This design was run with a modified .lib file in place of the original IHP SG13G2 PDK's. Gate delays, capacitances and power were changed (see the excerpt below), so these are not the results of the original IHP SG13G2. The PDK's .lef, .gds and wire RC files are unchanged.

===== src/rtl/pipelined_cla_adder.sv =====
// -----------------------------------------------------------------------------
// pipelined_cla_adder
//
// Streaming add/subtract datapath. Operands are split into GROUP-bit
// carry-lookahead groups, and GPS groups form one pipeline stage. The carry
// ripples group-to-group inside a stage and is registered between stages, so
// the block returns one result per clock at latency L = WIDTH/(GROUP*GPS).
// Upper operand slices are skewed forward through delay registers, and lower
// result slices are de-skewed, so that all WIDTH bits land on sum_o together.
//
// Ports:
//   clk_in    - clock, rising edge
//   rst_in    - synchronous active-high reset
//   valid_in  - operands valid          ready_o  - can accept this cycle
//   a_in      - operand A               b_in     - operand B
//   c_in      - carry-in (add only)     sub_in   - 1: A-B, 0: A+B+c_in
//   valid_o   - result valid            ready_in - downstream accepts
//   sum_o     - result                  c_o      - carry out (sub: 1 = no borrow)
//   ov_o      - two's-complement signed overflow
// -----------------------------------------------------------------------------
module pipelined_cla_adder #(
  parameter int WIDTH = 32,
  parameter int GROUP = 4,
  parameter int GPS   = 2
) (
  input  logic             clk_in,
  input  logic             rst_in,
  input  logic             valid_in,
  output logic             ready_o,
  input  logic [WIDTH-1:0] a_in,
  input  logic [WIDTH-1:0] b_in,
  input  logic             c_in,
  input  logic             sub_in,
  output logic             valid_o,
  input  logic             ready_in,
  output logic [WIDTH-1:0] sum_o,
  output logic             c_o,
  output logic             ov_o
);

  localparam int SW = GROUP * GPS;   // bits resolved per stage
  localparam int L  = WIDTH / SW;    // number of stages = latency

  logic             w_en;
  logic [WIDTH-1:0] w_b_eff;
  logic             w_cin_eff;

  // The whole pipeline moves as one; it only stalls when the output is
  // occupied and the consumer refuses it.
  assign w_en      = ~valid_o | ready_in;
  assign ready_o   = w_en;

  // Subtraction is A + ~B + 1; c_in is ignored in that mode.
  assign w_b_eff   = sub_in ? ~b_in : b_in;
  assign w_cin_eff = sub_in ? 1'b1 : c_in;

  // One carry-lookahead group. Every internal carry is expanded as a
  // sum-of-products of generate/propagate terms and the group carry-in,
  // so no carry depends on another carry inside the group.
  // Returns {carry_out, sum}.
  function automatic logic [GROUP:0] cla_group(input logic [GROUP-1:0] a,
                                               input logic [GROUP-1:0] b,
                                               input logic             cin);
    logic [GROUP-1:0] g;
    logic [GROUP-1:0] p;
    logic [GROUP:0]   c;
    logic             t;
    g = a & b;
    p = a ^ b;
    for (int i = 0; i <= GROUP; i++) begin
      c[i] = cin;
      for (int j = 0; j < i; j++) c[i] = c[i] & p[j];
      for (int j = 0; j < i; j++) begin
        t = g[j];
        for (int m = j + 1; m < i; m++) t = t & p[m];
        c[i] = c[i] | t;
      end
    end
    return {c[GROUP], p ^ c[GROUP-1:0]};
  endfunction

  for (genvar k = 0; k < L; k++) begin : g_stage
    localparam int LO = k * SW;        // bits already resolved upstream
    localparam int HI = (k + 1) * SW;  // bits resolved after this stage

    logic [WIDTH-LO-1:0] w_a;          // operand bits not yet consumed
    logic [WIDTH-LO-1:0] w_b;
    logic                w_cin;
    logic                w_vin;
    logic [SW-1:0]       w_slice;
    logic                w_cout;
    logic [HI-1:0]       w_sum_next;

    logic                r_valid;
    logic                r_carry;
    logic [HI-1:0]       r_sum;

    if (k == 0) begin : g_head
      assign w_a        = a_in;
      assign w_b        = w_b_eff;
      assign w_cin      = w_cin_eff;
      assign w_vin      = valid_in;
      assign w_sum_next = w_slice;
    end else begin : g_body
      assign w_a        = g_stage[k-1].g_fwd.r_a;
      assign w_b        = g_stage[k-1].g_fwd.r_b;
      assign w_cin      = g_stage[k-1].r_carry;
      assign w_vin      = g_stage[k-1].r_valid;
      assign w_sum_next = {w_slice, g_stage[k-1].r_sum};
    end

    // Groups inside a stage ripple their carries into each other.
    // NOTE: every variable written here gets a value before any branch or
    // loop, so the block stays purely combinational (no latch).
    always_comb begin
      logic           w_c;
      logic [GROUP:0] w_grp;
      w_c     = w_cin;
      w_grp   = '0;
      w_slice = '0;
      for (int g = 0; g < GPS; g++) begin
        w_grp = cla_group(w_a[g*GROUP +: GROUP], w_b[g*GROUP +: GROUP], w_c);
        w_slice[g*GROUP +: GROUP] = w_grp[GROUP-1:0];
        w_c = w_grp[GROUP];
      end
      w_cout = w_c;
    end

    // Data only loads with a real operation, so bubbles leave the last
    // result visible on the outputs.
    // NOTE: state registers use non-blocking assignments so every stage
    // samples the previous stage's old value on the same edge.
    always_ff @(posedge clk_in) begin
      if (rst_in) begin
        r_valid <= 1'b0;
        r_carry <= 1'b0;
        r_sum   <= '0;
      end else if (w_en) begin
        r_valid <= w_vin;
        if (w_vin) begin
          r_carry <= w_cout;
          r_sum   <= w_sum_next;
        end
      end
    end

    if (k < L - 1) begin : g_fwd
      logic [WIDTH-HI-1:0] r_a;
      logic [WIDTH-HI-1:0] r_b;
      // NOTE: operand delay registers carry no reset; their contents only
      // matter when qualified by r_valid, which is reset.
      always_ff @(posedge clk_in) begin
        if (w_en && w_vin) begin
          r_a <= w_a[WIDTH-LO-1:SW];
          r_b <= w_b[WIDTH-LO-1:SW];
        end
      end
    end else begin : g_last
      logic r_ov;
      // Carry into the MSB is recovered as a^b^sum at that bit, so the
      // overflow is (carry into MSB) xor (carry out of MSB).
      always_ff @(posedge clk_in) begin
        if (rst_in) begin
          r_ov <= 1'b0;
        end else if (w_en && w_vin) begin
          r_ov <= w_a[SW-1] ^ w_b[SW-1] ^ w_slice[SW-1] ^ w_cout;
        end
      end
    end
  end

  assign valid_o = g_stage[L-1].r_valid;
  assign sum_o   = g_stage[L-1].r_sum;
  assign c_o     = g_stage[L-1].r_carry;
  assign ov_o    = g_stage[L-1].g_last.r_ov;

endmodule

===== config.mk =====
export PLATFORM = ihp-sg13g2
export DESIGN_NAME = pipelined_cla_adder
export DESIGN_NICKNAME = d
export VERILOG_FILES = /design/src/rtl/pipelined_cla_adder.sv
export SDC_FILE = /design/constraint.sdc
export NUM_CORES = 1
export LEC_CHECK = 0
export ABC_AREA = 1
export BUFFER_PORTS_ARGS = -buffer_cell sg13g2_buf_1
export CAP_MARGIN = 5
export CORE_UTILIZATION = 58
export DETAILED_ROUTE_END_ITERATION = 10
export GPL_TIMING_DRIVEN = 0
export LIB_FILES = /design/modified/sg13g2_stdcell_typ_1p20V_25C.lib
export PLACE_DENSITY = 0.82
export SLEW_MARGIN = 20
export SYNTH_ARGS = -nofsm -noshare
export SYNTH_HDL_FRONTEND = slang
export SYNTH_SLANG_ARGS = --single-unit

===== constraint.sdc =====
create_clock -name clk_in -period 1.3 [get_ports clk_in]
set_input_delay 0.13 -clock clk_in [delete_from_list [all_inputs] [get_ports clk_in]]
set_output_delay 0.13 -clock clk_in [all_outputs]
set_load 0.02 [all_outputs]

===== ihp-sg13g2_excerpts/config.mk =====
# Some lines of ihp-sg13g2/config.mk
# A value set with ?= is a default, which the design's own settings replace.
export DONT_USE_CELLS += \
sg13g2_lgcp_1 \
sg13g2_sighold \
sg13g2_slgcp_1 \
sg13g2_dfrbp_2
export MIN_ROUTING_LAYER    ?= Metal2
export MAX_ROUTING_LAYER    ?= Metal5

===== ihp-sg13g2_excerpts/tech.lef =====
# Some lines of ihp-sg13g2/lef/sg13g2_tech.lef
LAYER Metal2
  TYPE ROUTING ;
  DIRECTION VERTICAL ;
  PITCH 0.48 ;
  WIDTH 0.20 ;
END Metal2
LAYER Metal3
  TYPE ROUTING ;
  DIRECTION HORIZONTAL ;
  PITCH 0.42 ;
  WIDTH 0.20 ;
END Metal3
LAYER Metal4
  TYPE ROUTING ;
  DIRECTION VERTICAL ;
  PITCH 0.48 ;
  WIDTH 0.20 ;
END Metal4
LAYER Metal5
  TYPE ROUTING ;
  DIRECTION HORIZONTAL ;
  PITCH 0.42 ;
  WIDTH 0.20 ;
END Metal5
# Some lines of ihp-sg13g2/lef/sg13g2_stdcell.lef
SITE CoreSite
  CLASS CORE ;
  SIZE 0.48 BY 3.78 ;
END CoreSite

===== ihp-sg13g2_excerpts/setRC.tcl =====
# Some lines of ihp-sg13g2/setRC.tcl
# Resistance in kohm and capacitance in pF, per um of wire. Final timing uses extracted values instead.
set_layer_rc -layer Metal2 -resistance 2.53519E-03 -capacitance 1.69121E-04
set_layer_rc -layer Metal3 -resistance 1.54329E-03 -capacitance 1.82832E-04
set_layer_rc -layer Metal4 -resistance 6.31424E-04 -capacitance 1.66454E-04
set_layer_rc -layer Metal5 -resistance 6.84051E-04 -capacitance 8.57431E-05
set_wire_rc -signal -resistance 2.07259E-03 -capacitance 1.73072E-04
set_wire_rc -clock -resistance 2.48603E-03 -capacitance 1.44812E-04

===== ihp-sg13g2_excerpts/modified/cells.lib =====
/* modified .lib (not the original values) */
/* An excerpt, not the whole library; the values are the modified ones that the flow read. Cells:
   for some kinds of gate, the type with the most instances after synthesis of the first run. It
   also covers part of the worst setup path after layout of the first run. Delay tables are given
   for some arcs of that path, cut to the rows and columns near its slews and loads. Further tables
   are examples, with their first few index points only. Everything else is left out. */
/* /design/modified/sg13g2_stdcell_typ_1p20V_25C.lib (modified) */
library (sg13g2_stdcell_typ_1p20V_25C) {
  delay_model : table_lookup;
  capacitive_load_unit (1,pf);
  leakage_power_unit : "1pW";
  time_unit : "1ns";
  voltage_unit : "1V";
  nom_voltage : 1.2;
  power_lut_template (POWER_7x7ds1) {
    variable_1 : input_transition_time;
    variable_2 : total_output_net_capacitance;
  }
  lu_table_template (TIMING_DELAY_7x7ds1) {
    variable_1 : input_net_transition;
    variable_2 : total_output_net_capacitance;
  }
  power_lut_template (passive_POWER_7x1ds1) {
    variable_1 : input_transition_time;
  }
  cell (sg13g2_a21oi_1) {
    area : 9.072;
    cell_leakage_power : 44.646;
    pin (Y) {
      direction : "output";
      function : "!((A1*A2)+B1)";
      internal_power () {
        related_pin : "B1";
        rise_power (POWER_7x7ds1) {
          index_1 ("0.0186, 0.0966");
          index_2 ("0.001, 0.0234");
          values ( \
            "0.00154335, 0.00185128", \
            "0.00150244, 0.00168001" \
          );
        }
      }
    }
    pin (A1) {
      direction : "input";
      capacitance : 0.00337559;
      rise_capacitance : 0.00334423;
      fall_capacitance : 0.00340695;
    }
    pin (A2) {
      direction : "input";
      capacitance : 0.00341543;
      rise_capacitance : 0.00346732;
      fall_capacitance : 0.00336354;
    }
    pin (B1) {
      direction : "input";
      capacitance : 0.00322368;
      rise_capacitance : 0.00330266;
      fall_capacitance : 0.00314472;
    }
  }
  cell (sg13g2_a21oi_2) {
    area : 14.5152;
    pin (Y) {
      direction : "output";
      function : "!((A1*A2)+B1)";
      timing () {
        related_pin : "A1";
        timing_sense : negative_unate;
        timing_type : combinational;
        cell_rise (TIMING_DELAY_7x7ds1) {
          index_1 ("0.0186, 0.0966");
          index_2 ("0.001, 0.0468, 0.078");
          values ( \
            "0.0431161, 0.180305, 0.271692", \
            "0.0679709, 0.213002, 0.304853" \
          );
        }
      }
    }
    pin (A1) {
      direction : "input";
      capacitance : 0.0065106;
      rise_capacitance : 0.00644908;
      fall_capacitance : 0.00657212;
    }
    pin (A2) {
      direction : "input";
      capacitance : 0.00680991;
      rise_capacitance : 0.00691192;
      fall_capacitance : 0.0067079;
    }
    pin (B1) {
      direction : "input";
      capacitance : 0.00631692;
      rise_capacitance : 0.00647545;
      fall_capacitance : 0.00615839;
    }
  }
  cell (sg13g2_and2_1) {
    area : 9.072;
    cell_leakage_power : 83.9421;
    pin (X) {
      direction : "output";
      function : "(A*B)";
      timing () {
        related_pin : "A";
        timing_sense : positive_unate;
        timing_type : combinational;
        cell_rise (TIMING_DELAY_7x7ds1) {
          index_1 ("0.0186, 0.0966");
          index_2 ("0.001, 0.0234, 0.039");
          values ( \
            "0.0629826, 0.128328, 0.169846", \
            "0.0935628, 0.159833, 0.201278" \
          );
        }
      }
    }
    pin (A) {
      direction : "input";
      capacitance : 0.00350873;
      rise_capacitance : 0.00351123;
      fall_capacitance : 0.00350622;
    }
    pin (B) {
      direction : "input";
      capacitance : 0.00349985;
      rise_capacitance : 0.00357351;
      fall_capacitance : 0.00342618;
    }
  }
  cell (sg13g2_buf_1) {
    area : 7.2576;
    cell_leakage_power : 66.1902;
    pin (X) {
      direction : "output";
      function : "A";
      timing () {
        related_pin : "A";
        timing_sense : positive_unate;
        timing_type : combinational;
        cell_rise (TIMING_DELAY_7x7ds1) {
          index_1 ("0.0186, 0.0966, 0.174");
          index_2 ("0.001, 0.0234");
          values ( \
            "0.0412517, 0.0957114", \
            "0.0688687, 0.123859", \
            "0.086144, 0.141747" \
          );
        }
      }
    }
    pin (A) {
      direction : "input";
      capacitance : 0.00276134;
      rise_capacitance : 0.00279713;
      fall_capacitance : 0.00272554;
    }
  }
  cell (sg13g2_dfrbpq_1) {
    area : 48.9888;
    cell_leakage_power : 224.627;
    pin (Q) {
      direction : "output";
      function : "IQ";
    }
    pin (CLK) {
      direction : "input";
      capacitance : 0.0034344;
      rise_capacitance : 0.00368199;
      fall_capacitance : 0.00314555;
      internal_power () {
        rise_power (passive_POWER_7x1ds1) {
          index_1 ("0.0186, 0.0966");
          values ( \
            "0.00806416, 0.00778216" \
          );
        }
      }
    }
    pin (D) {
      direction : "input";
      capacitance : 0.00176033;
      rise_capacitance : 0.00174782;
      fall_capacitance : 0.00177285;
    }
    pin (RESET_B) {
      direction : "input";
      capacitance : 0.00630746;
      rise_capacitance : 0.00631977;
      fall_capacitance : 0.00629719;
    }
    ff (IQ,IQN) {
      clear : "RESET_B'";
      clocked_on : "CLK";
      next_state : "D";
    }
  }
  cell (sg13g2_dfrbpq_2) {
    area : 50.8032;
    pin (Q) {
      direction : "output";
      function : "IQ";
      timing () {
        related_pin : "CLK";
        timing_sense : non_unate;
        timing_type : rising_edge;
        cell_fall (TIMING_DELAY_7x7ds1) {
          index_1 ("0.0186, 0.0966");
          index_2 ("0.001, 0.0468");
          values ( \
            "0.120093, 0.165002", \
            "0.147149, 0.192005" \
          );
        }
      }
    }
    pin (CLK) {
      direction : "input";
      capacitance : 0.00344603;
      rise_capacitance : 0.00369405;
      fall_capacitance : 0.00315668;
    }
    pin (D) {
      direction : "input";
      capacitance : 0.00176487;
      rise_capacitance : 0.00175253;
      fall_capacitance : 0.00177722;
    }
    pin (RESET_B) {
      direction : "input";
      capacitance : 0.00636209;
      rise_capacitance : 0.00637494;
      fall_capacitance : 0.00635139;
    }
    ff (IQ,IQN) {
      clear : "RESET_B'";
      clocked_on : "CLK";
      next_state : "D";
    }
  }
  cell (sg13g2_inv_1) {
    area : 5.4432;
    cell_leakage_power : 29.6115;
    pin (Y) {
      direction : "output";
      function : "!(A)";
      timing () {
        related_pin : "A";
        timing_sense : negative_unate;
        timing_type : combinational;
        cell_fall (TIMING_DELAY_7x7ds1) {
          index_1 ("0.0186, 0.0966, 0.174");
          index_2 ("0.001, 0.0234");
          values ( \
            "0.0141175, 0.0512252", \
            "0.0281758, 0.0836735", \
            "0.0357888, 0.107845" \
          );
        }
      }
    }
    pin (A) {
      direction : "input";
      capacitance : 0.00318287;
      rise_capacitance : 0.00324031;
      fall_capacitance : 0.00312544;
    }
  }
  cell (sg13g2_mux2_1) {
    area : 18.144;
    cell_leakage_power : 108.389;
    pin (X) {
      direction : "output";
      function : "(!S*A0)+(S*A1)";
      timing () {
        related_pin : "A0";
        timing_sense : positive_unate;
        timing_type : combinational;
        cell_rise (TIMING_DELAY_7x7ds1) {
          index_1 ("0.0186, 0.0966");
          index_2 ("0.001, 0.0234");
          values ( \
            "0.068431, 0.1296", \
            "0.0991918, 0.160649" \
          );
        }
      }
    }
    pin (A0) {
      direction : "input";
      capacitance : 0.00275274;
      rise_capacitance : 0.00279478;
      fall_capacitance : 0.0027107;
    }
    pin (A1) {
      direction : "input";
      capacitance : 0.00285576;
      rise_capacitance : 0.00289763;
      fall_capacitance : 0.0028139;
    }
    pin (S) {
      direction : "input";
      capacitance : 0.00499981;
      rise_capacitance : 0.00504562;
      fall_capacitance : 0.00495399;
    }
  }
  cell (sg13g2_nand2_1) {
    area : 7.2576;
    cell_leakage_power : 51.9972;
    pin (Y) {
      direction : "output";
      function : "!(A*B)";
      timing () {
        related_pin : "A";
        timing_sense : negative_unate;
        timing_type : combinational;
        cell_rise (TIMING_DELAY_7x7ds1) {
          index_1 ("0.0186, 0.0966");
          index_2 ("0.001, 0.0234, 0.039");
          values ( \
            "0.0231724, 0.0885975, 0.132698", \
            "0.0445797, 0.132103, 0.177777" \
          );
        }
      }
    }
    pin (A) {
      direction : "input";
      capacitance : 0.00274163;
      rise_capacitance : 0.00278126;
      fall_capacitance : 0.00270201;
    }
    pin (B) {
      direction : "input";
      capacitance : 0.00282921;
      rise_capacitance : 0.00294123;
      fall_capacitance : 0.00271719;
    }
  }
  cell (sg13g2_nor2_1) {
    area : 7.2576;
    cell_leakage_power : 44.7787;
    pin (Y) {
      direction : "output";
      function : "!(A+B)";
      internal_power () {
        related_pin : "B";
        rise_power (POWER_7x7ds1) {
          index_1 ("0.0186, 0.0966");
          index_2 ("0.001, 0.0234, 0.039");
          values ( \
            "0.0015888, 0.00188597, 0.00188775", \
            "0.00152947, 0.00170581, 0.00173107" \
          );
        }
      }
    }
    pin (A) {
      direction : "input";
      capacitance : 0.00398329;
      rise_capacitance : 0.00394596;
      fall_capacitance : 0.00402063;
    }
    pin (B) {
      direction : "input";
      capacitance : 0.00382397;
      rise_capacitance : 0.00392053;
      fall_capacitance : 0.0037274;
    }
  }
  cell (sg13g2_nor2_2) {
    area : 10.8864;
    pin (Y) {
      direction : "output";
      function : "!(A+B)";
      timing () {
        related_pin : "A";
        timing_sense : negative_unate;
        timing_type : combinational;
        cell_rise (TIMING_DELAY_7x7ds1) {
          index_1 ("0.0186, 0.0966");
          index_2 ("0.001, 0.0234");
          values ( \
            "0.0283641, 0.0764662", \
            "0.0451642, 0.0985666" \
          );
        }
      }
    }
    pin (A) {
      direction : "input";
      capacitance : 0.00760235;
      rise_capacitance : 0.00754246;
      fall_capacitance : 0.00766224;
    }
    pin (B) {
      direction : "input";
      capacitance : 0.00734166;
      rise_capacitance : 0.00753397;
      fall_capacitance : 0.00714934;
    }
  }
  cell (sg13g2_o21ai_1) {
    area : 9.072;
    cell_leakage_power : 100.046;
    pin (Y) {
      direction : "output";
      function : "!((A1+A2)*B1)";
      timing () {
        related_pin : "A1";
        timing_sense : negative_unate;
        timing_type : combinational;
        cell_rise (TIMING_DELAY_7x7ds1) {
          index_1 ("0.0186, 0.0966, 0.174");
          index_2 ("0.001, 0.0234");
          values ( \
            "0.0534732, 0.178902", \
            "0.0762786, 0.204826", \
            "0.0911072, 0.227012" \
          );
        }
      }
    }
    pin (A1) {
      direction : "input";
      capacitance : 0.00438302;
      rise_capacitance : 0.00450343;
      fall_capacitance : 0.0042626;
    }
    pin (A2) {
      direction : "input";
      capacitance : 0.00434278;
      rise_capacitance : 0.0045858;
      fall_capacitance : 0.00409976;
    }
    pin (B1) {
      direction : "input";
      capacitance : 0.00417252;
      rise_capacitance : 0.00428951;
      fall_capacitance : 0.00405553;
    }
  }
  cell (sg13g2_tiehi) {
    area : 7.2576;
    cell_leakage_power : 35.4203;
    pin (L_HI) {
      direction : "output";
      function : "1";
    }
  }
  cell (sg13g2_xnor2_1) {
    area : 14.5152;
    cell_leakage_power : 79.8545;
    pin (Y) {
      direction : "output";
      function : "!(A^B)";
      timing () {
        related_pin : "B";
        timing_sense : non_unate;
        timing_type : combinational;
        cell_rise (TIMING_DELAY_7x7ds1) {
          index_1 ("0.0186, 0.0966");
          index_2 ("0.001, 0.0234");
          values ( \
            "0.0513826, 0.196429", \
            "0.0822286, 0.235683" \
          );
        }
      }
    }
    pin (A) {
      direction : "input";
      capacitance : 0.00781429;
      rise_capacitance : 0.00786042;
      fall_capacitance : 0.00776815;
    }
    pin (B) {
      direction : "input";
      capacitance : 0.00707275;
      rise_capacitance : 0.00710236;
      fall_capacitance : 0.00704314;
    }
  }
}

Results with the modified .lib:
Use of the excerpt's cells after synthesis of the first run
- instances and area (cell ; count ; area of all instances (um^2)):
    nor2_1 ; 247 ; 1792.6
    dfrbpq_1 ; 185 ; 9062.9
    a21oi_1 ; 97 ; 880.0
    inv_1 ; 63 ; 342.9
    xnor2_1 ; 57 ; 827.4
    buf_1 ; 45 ; 326.6
    mux2_1 ; 31 ; 562.5
    nand2_1 ; 24 ; 174.2
    nor2_2 ; 18 ; 196.0
    and2_1 ; 14 ; 127.0
    o21ai_1 ; 11 ; 99.8
    a21oi_2 ; 7 ; 101.6
    tiehi ; 1 ; 7.3
    other types (9) ; 123 ; 1261.0
    total ; 923 ; 15761.7

Worst setup path after layout of the first run, arc by arc
Extracted parasitics: loads include the wires, and delays are computed at the effective capacitance, not at the whole load.
- path type: reg2reg
- launch clock arrival: 0.3328 ns
- arcs (cell ; timing arc ; edge in and out ; wire delay to the input (ns) ; slew at the input (ns) ; fanout ; output load (pF) ; arc delay (ns) ; arrival at the output (ns)):
    dfrbpq_2 ; CLK -> Q ; rise -> fall ; 0.0000 ; 0.0236 ; 3 ; 0.0178 ; 0.1383 ; 0.4710
    nor2_2 ; A -> Y ; fall -> rise ; 0.0002 ; 0.0289 ; 2 ; 0.0114 ; 0.0531 ; 0.5243
    o21ai_1 ; A1 -> Y ; rise -> fall ; 0.0001 ; 0.0461 ; 2 ; 0.0104 ; 0.0777 ; 0.6021
    o21ai_1 ; A1 -> Y ; fall -> rise ; 0.0002 ; 0.0633 ; 2 ; 0.0126 ; 0.1321 ; 0.7343
    inv_1 ; A -> Y ; rise -> fall ; 0.0001 ; 0.1238 ; 1 ; 0.0079 ; 0.0496 ; 0.7840
    a21oi_2 ; A1 -> Y ; fall -> rise ; 0.0001 ; 0.0342 ; 2 ; 0.0154 ; 0.0916 ; 0.8757
    nor2_2 ; B -> Y ; rise -> fall ; 0.0002 ; 0.0886 ; 2 ; 0.0134 ; 0.0448 ; 0.9207
    nor2_2 ; A -> Y ; fall -> rise ; 0.0001 ; 0.0438 ; 2 ; 0.0134 ; 0.0612 ; 0.9820
    nor2_2 ; B -> Y ; rise -> fall ; 0.0001 ; 0.0516 ; 2 ; 0.0119 ; 0.0327 ; 1.0149
    nor2_2 ; A -> Y ; fall -> rise ; 0.0001 ; 0.0373 ; 2 ; 0.0127 ; 0.0582 ; 1.0732
    nor2_2 ; B -> Y ; rise -> fall ; 0.0001 ; 0.0494 ; 2 ; 0.0128 ; 0.0332 ; 1.1065
    nor2_2 ; A -> Y ; fall -> rise ; 0.0001 ; 0.0383 ; 2 ; 0.0144 ; 0.0621 ; 1.1686
    nor2_2 ; B -> Y ; rise -> fall ; 0.0002 ; 0.0546 ; 3 ; 0.0188 ; 0.0418 ; 1.2106
    nor2_2 ; A -> Y ; fall -> rise ; 0.0001 ; 0.0495 ; 2 ; 0.0133 ; 0.0625 ; 1.2732
    xnor2_1 ; B -> Y ; rise -> rise ; 0.0002 ; 0.0520 ; 1 ; 0.0086 ; 0.1150 ; 1.3883
    nor2_1 ; A -> Y ; rise -> fall ; 0.0001 ; 0.1097 ; 1 ; 0.0099 ; 0.0603 ; 1.4487
    nor3_2 ; B -> Y ; fall -> rise ; 0.0001 ; 0.0403 ; 1 ; 0.0048 ; 0.0638 ; 1.5126
- data arrival time: 1.5127 ns
- required time: 1.5467 ns
- slack: 0.0340 ns

Results with the modified .lib:
==> results of run 1 <==
-- area by class of cell --
| class | instances | share of cell area |
|---|---|---|
| buffer | 49 | 0.0196 |
| sequential | 185 | 0.442 |
| inverter | 64 | 0.0175 |
| timing repair buffer | 200 | 0.0883 |
| multi-input combinational | 624 | 0.291 |
| tie | 185 | 0.0654 |
| clock buffer | 56 | 0.0764 |
-- sequential cells by signal, summed over array words and instances, names as in the netlist --
| name | cells |
|---|---|
| sum_o | 32 |
| c_o | 1 |
| g_stage.g_fwd.r_a | 48 |
| valid_o | 1 |
| g_stage.r_valid | 3 |
| g_stage.g_fwd.r_b | 48 |
| g_stage.r_carry | 3 |
| ov_o | 1 |
| g_stage.r_sum | 48 |
-- worst max-delay path, stage by stage (launching register included) --
cell and delay [ps]:
dfrbpq_2 140, nor2_2 50, o21ai_1 80, o21ai_1 130, inv_1 50, a21oi_2 90, nor2_2 40, nor2_2 60
nor2_2 30, nor2_2 60, nor2_2 30, nor2_2 60, nor2_2 40, nor2_2 60, xnor2_1 110, nor2_1 60
nor3_2 60
-- synth_stat cells --
master	n
inv_4	1
mux2_1	31
a21oi_2	7
nor2_2	18
buf_1	45
nor3_2	2
tiehi	1
nor3_1	76
nor2b_1	15
a21oi_1	97
nor2_1	247
xnor2_1	57
buf_2	3
buf_16	1
dfrbpq_1	185
and2_1	14
nand2_1	24
o21ai_1	11
xor2_1	7
nor2b_2	15
nand2b_1	3
inv_1	63
-- repair_timing --
| action | in CTS | in global routing |
|---|---|---|
| hold buffers | 34 | 1 |
| pin swaps | 0 | 12 |
| resized for setup | 7 | 22 |
| setup endpoints to repair | 59 | 66 |
| endpoints found under the hold margin | 34 | 2 |
| setup buffers | 0 | 16 |
-- where the power goes --
| group | internal (mW) | switching [mW] |
|---|---|---|
| Sequential | 6.15 | 0.288 |
| Clock | 4.44 | 2.04 |
| Combinational | 0.743 | 1.20 |
-- per-stage QoR --
step / area [µm²] / util / worst slack, ps
3_5_place_dp: 18200 / 0.681 / -375
6_report: 20500 / 0.769 / 34.0
3_3_place_gp: 17900 / 0.669 / -26.4
4_1_cts: 20300 / 0.762 / 3.18
2_1_floorplan: 17100 / - / 194
5_1_grt: 20500 / 0.769 / -52.2
-- final timing paths --
kind                                 from                        to  slack, ps  depth (start not counted)
setup / recovery  g_stage[2].g_fwd.r_b[0]                 sum_o[31]         30                         16
hold / removal                   b_in[25]  g_stage[0].g_fwd.r_b[17]         20                          3
setup reg to reg  g_stage[2].g_fwd.r_b[0]                 sum_o[31]         30                         16
hold reg to reg      g_stage[1].r_sum[15]      g_stage[2].r_sum[15]        210                          2
-- logic make-up after synthesis --
family / Yosys count / synth area share
simple gates: 414 / 0.214
flops: 185 / 0.575
compound gates: 115 / 0.0686
buf+inv: 113 / 0.0478
xor+xnor: 64 / 0.0589
mux: 31 / 0.0357
other cells: 1 / 0.000460
-- per-layer routing --
layer,wire (µm),up-vias,GRT usage,share of wire
Metal1,-,3787,-,-
Metal4,895,6,0.00155,0.030
Metal2,16100,3041,0.253,0.54
Metal5,41,-,0,0.0014
Metal3,12600,138,0.160,0.43
==> reports/summary.txt, run 1 <==
Status = complete, but fails checks
Failing checks = max-fanout violations
Period minus WS final = 1270 ps
CP startpoint kind = flop
Clock sinks = 185
Smallest hold slack = 17.3 ps
WL final = 29600 µm
Register area = 0.00907 mm²
Initial Utilization = 0.591
Vias in the first global route = 7358
Chip Width = 200 µm
DRT iter0 DRCs = 231
# DRC = 0
RSZ-0062 raised after global routing = true
Routed length per instance = 21.7 µm
Layout area overhead = 30.2%
Seq/Total Area, Yosys = 0.575
Total track usage = 0.101
Cells after Synth = 923
Warnings, synthesis = 1
First-pass GRT wire length = 46700 µm
Initial antenna violation count = 0
Slew @ Worst Pin = 245 ps
Antenna viol nets, final = 0
Required @ worst endpoint = 1550 ps
Area share of the largest cell type after synthesis = 0.575
Clock Tree Buf Depth = 3
Crit share post-route = 0.974
Routed vias/inst = 5.12
H-tree depth = 5
Num ports = 106
Via Count = 6972
CTS root buffer = buf_8
Peak VDD IR = 0.0148 V
Largest net degree at the start of global routing = 17
Die footprint = 0.0399 mm²
Yosys cell types = 22
Area of the multi-input gates = 0.00597 mm²
Final setup skew = 22.4 ps
Flops & latches, synth = 185
Fin. max-slew vios = 0
# rows = 43
Final setup TNS = 0 ps
# fillers = 1115
Max cap viols = 0
Most frequent cells in the layout = nor2_1 (244), buf_1 (196), tiehi (185)
Avg Cell Area, Syn = 17.1 µm²
CTS tree = built
Crit path max fanout = 3
Core Area = 0.0267 mm²
Worst-Skew Late Latency = 340 ps
Input/output buffers = 104
Crit. End Element = flop
Die Y = 200 µm
Cells after DPL = 1256
Leading area contributor after synthesis = dfrbpq_1
Commonest non-fill, non-tap cell in the layout = nor2_1
Grt total ovfl = 0
1st-pass router iterations = 5
Max-fanout violation count = 1
Final hold violations = 0
Share of layout cells above drive strength 1 = 0.0932
Fin nets = 1428
Non-filler instance count after layout = 1363
PwrDens = 724 mW/mm²
Power Total = 14.9 mW
Tap cells = 0
Hold crit path type = in2reg
Post-detail-place hpwl = 22800 µm
Max transition margin = 0.902
Inserted Clock Buffers = 49
Arrival time of data at the critical path endpoint = 1510 ps
Clock-pin slew on the worst setup and hold paths = 20 ps
RePlAce Congestion = 0.505
Leading post-synthesis cells by cell area = dfrbpq_1 (57%), nor2_1 (11%), a21oi_1 (5.6%)
WS Path Type = reg2reg
Count of final setup violators = 0
P_leak = 296 nW
Antenna cell count = 0
Fmax = 0.790 GHz
Mapped Area = 0.0158 mm²
Note: power is estimated with default switching activity, not from simulation.
==> run 2, diff against run 1 <==
ABC_AREA = default   (was 1)
CORE_UTILIZATION = 59   (was 58)
PLACE_DENSITY = 0.83   (was 0.82)
Results with the modified .lib:
==> reports/summary.txt, run 2 <==
# fillers = 1074 (was 1115)
Peak VDD IR = 0.0168 V (was 0.0148 V)
Initial Utilization = 0.602 (was 0.591)
Flops & latches, synth = 185 (unchanged)
Clock Tree Buf Depth = 3 (unchanged)
CP startpoint kind = flop (unchanged)
# DRC = 0 (unchanged)
Crit. End Element = flop (unchanged)
Clock-pin slew on the worst setup and hold paths = 20 ps (about the same)
Routed vias/inst = 5.51 (was 5.12)
Area share of the largest cell type after synthesis = 0.537 (was 0.575)
Count leader, synth = nand2_1 (was nor2_1)
# rows = 44 (was 43)
Max transition margin = 0.841 (was 0.902)
Register area = 0.00908 mm² (was 0.00907 mm²)
Vias in the first global route = 8008 (was 7358)
Worst-Skew Late Latency = 340 ps (about the same)
Leading area contributor after synthesis = dfrbpq_1 (unchanged)
Routed length per instance = 23.7 µm (was 21.7 µm)
Cells after Synth = 964 (was 923)
Top FF cell, synth = dfrbpq_1 (unchanged)
Via Count = 7829 (was 6972)
Max cap viols = 0 (unchanged)
CTS root buffer = buf_8 (unchanged)
Initial antenna violation count = 0 (unchanged)
RSZ-0062 raised after global routing = true (unchanged)
Fin nets = 1487 (was 1428)
CTS tree = built (unchanged)
Mapped Area = 0.0169 mm² (was 0.0158 mm²)
Leading post-synthesis cells by cell area = dfrbpq_1 (54%), nand2_1 (8.6%), mux2_1 (7.7%) (was dfrbpq_1 (57%), nor2_1 (11%), a21oi_1 (5.6%))
PwrDens = 718 mW/mm² (was 724 mW/mm²)
Inserted Clock Buffers = 49 (unchanged)
Antenna cell count = 0 (unchanged)
Input/output buffers = 96 (was 104)
Chip Width = 204 µm (was 200 µm)
Antenna viol nets, final = 0 (unchanged)
Seq/Total Area, Yosys = 0.537 (was 0.575)
Status = complete, but fails checks (unchanged)
Synth cell count leaders = nand2_1 (199), dfrbpq_1 (185), a21oi_1 (109), o21ai_1 (76), mux2_1 (72) (was nor2_1 (247), dfrbpq_1 (185), a21oi_1 (97), nor3_1 (76), inv_1 (63))
WS Path Type = reg2reg (unchanged)
Smallest hold slack = 16.7 ps (was 17.3 ps)
Share of layout cells above drive strength 1 = 0.0879 (was 0.0932)
Grt total ovfl = 0 (unchanged)
Count of final setup violators = 1 (was 0)
Avg Cell Area, Syn = 17.5 µm² (was 17.1 µm²)
Max-fanout violation count = 1 (unchanged)
H-tree depth = 5 (unchanged)
1st-pass router iterations = 5 (unchanged)
RePlAce Congestion = 0.532 (was 0.505)
Total track usage = 0.106 (was 0.101)
First-pass GRT wire length = 51900 µm (was 46700 µm)
Power Total = 15.8 mW (was 14.9 mW)
Arrival time of data at the critical path endpoint = 1570 ps (was 1510 ps)
Crit share post-route = 1.03 (was 0.974)
Die footprint = 0.0417 mm² (was 0.0399 mm²)
WL final = 33700 µm (was 29600 µm)
Clock sinks = 185 (unchanged)
Required @ worst endpoint = 1540 ps (was 1550 ps)
DRT iter0 DRCs = 454 (was 231)
Largest net degree at the start of global routing = 17 (unchanged)
Fmax = 0.750 GHz (was 0.790 GHz)
P_leak = 307 nW (was 296 nW)
Die Y = 204 µm (was 200 µm)
Warnings, synthesis = 1 (unchanged)
Crit path max fanout = 4 (was 3)
Most frequent cells in the layout = buf_1 (215), nand2_1 (197), tiehi (185) (was nor2_1 (244), buf_1 (196), tiehi (185))
Layout area overhead = 30.2% (about the same)
Final setup skew = 22.7 ps (was 22.4 ps)
Num ports = 106 (unchanged)
Core Area = 0.0280 mm² (was 0.0267 mm²)
Final setup TNS = -33.0 ps (was 0 ps)
Yosys cell types = 30 (was 22)
Area of the multi-input gates = 0.00728 mm² (was 0.00597 mm²)
Period minus WS final = 1330 ps (was 1270 ps)
Final hold violations = 0 (unchanged)
Slew @ Worst Pin = 398 ps (was 245 ps)
Tap cells = 0 (unchanged)
Commonest non-fill, non-tap cell in the layout = buf_1 (was nor2_1)
Final Worst Setup Slack = -33.0 ps (was 34.0 ps)
Failing checks = max-fanout violations, negative setup slack (was max-fanout violations)
Biggest regs = g_stage.g_fwd.r_a x48, g_stage.g_fwd.r_b x48, g_stage.r_sum x48 (unchanged)
Dpl ws = -302 ps (was -375 ps)
Fin. max-slew vios = 0 (unchanged)
Post-detail-place hpwl = 23900 µm (was 22800 µm)
Hold crit path type = in2reg (unchanged)
-- run 2: changes by cell type after synthesis, sizes merged, moves of 11 or more --
cell	change
nor3	-59
o21ai	+65
or2	+12
xor2	+12
nand2	+175
nor2b	-22
buf	+19
nor2	-226
a21o	+11
mux2	+41
inv	-44
-- run 2: critical path, cell delays in order, from the launching register on --
cell and delay (ps):
dfrbpq_2 140, o21ai_1 130, nand3_1 150, a221oi_1 200, buf_2 110, o21ai_1 90, a221oi_1 190, nor4_2 70
mux2_1 120, o21ai_1 40
-- run 2: cells by family after synthesis --
family	Yosys count	share of synthesized area
xor+xnor	83	0.0714
flops	185	0.537
mux	72	0.0774
other cells	1	0.000430
buf+inv	88	0.0396
simple gates	321	0.152
compound gates	214	0.122
-- run 2: repair_timing --
item | CTS | global route
pin swaps | 8 | 35
gates resized for setup | 12 | 36
hold endpoints to repair | 33 | 8
hold buffers | 33 | 8
setup buffers | 14 | 26
setup endpoints to repair | 68 | 67
-- run 2: where the power goes --
| part | internal (mW) | total, mW | switching, mW |
|---|---|---|---|
| registers | 6.25 | 6.65 | 0.396 |
| clock network | 4.44 | 6.51 | 2.08 |
| logic | 1.14 | 2.63 | 1.49 |
| total | 11.8 | 15.8 | 3.96 |
-- run 2: worst paths after layout --
path | start | end | slack, ps | cells after the start
worst max-delay path | g_stage[0].g_fwd.r_b[0] | g_stage[1].r_sum[15] | -30 | 9
worst min register to register | g_stage[0].g_fwd.r_b[12] | g_stage[0].g_fwd.r_b[12] | 220 | 2
worst max register to register | g_stage[0].g_fwd.r_b[0] | g_stage[1].r_sum[15] | -30 | 9
worst min-delay path | b_in[11] | g_stage[0].g_fwd.r_b[3] | 20 | 3
-- run 2: routing by layer --
layer / wire, µm / part of all wire / vias up / global-route usage
Metal2: 18400 / 0.55 / 3484 / 0.278
Metal1: - / - / 4118 / -
Metal4: 1380 / 0.041 / 2 / 0.00117
Metal3: 13900 / 0.41 / 225 / 0.159
Metal5: 12 / 0.00036 / - / 0
-- run 2: cell type report --
class | instances | area share
tie cells | 185 | 0.0611
inverters | 20 | 0.00495
multi-input cells | 690 | 0.331
clock buffers | 56 | 0.0713
flip-flops and latches | 185 | 0.413
plain buffers | 64 | 0.0251
repair buffers | 222 | 0.0932
-- run 2: stage by stage --
step / instance area [µm²] / instances / util
global route: 22000 / 1422 / 0.784
floorplan: 18200 / 1148 / -
finish: 22000 / 1422 / 0.784
global placement: 18900 / 1244 / 0.676
detailed placement: 19300 / 1289 / 0.688
CTS: 21500 / 1391 / 0.768
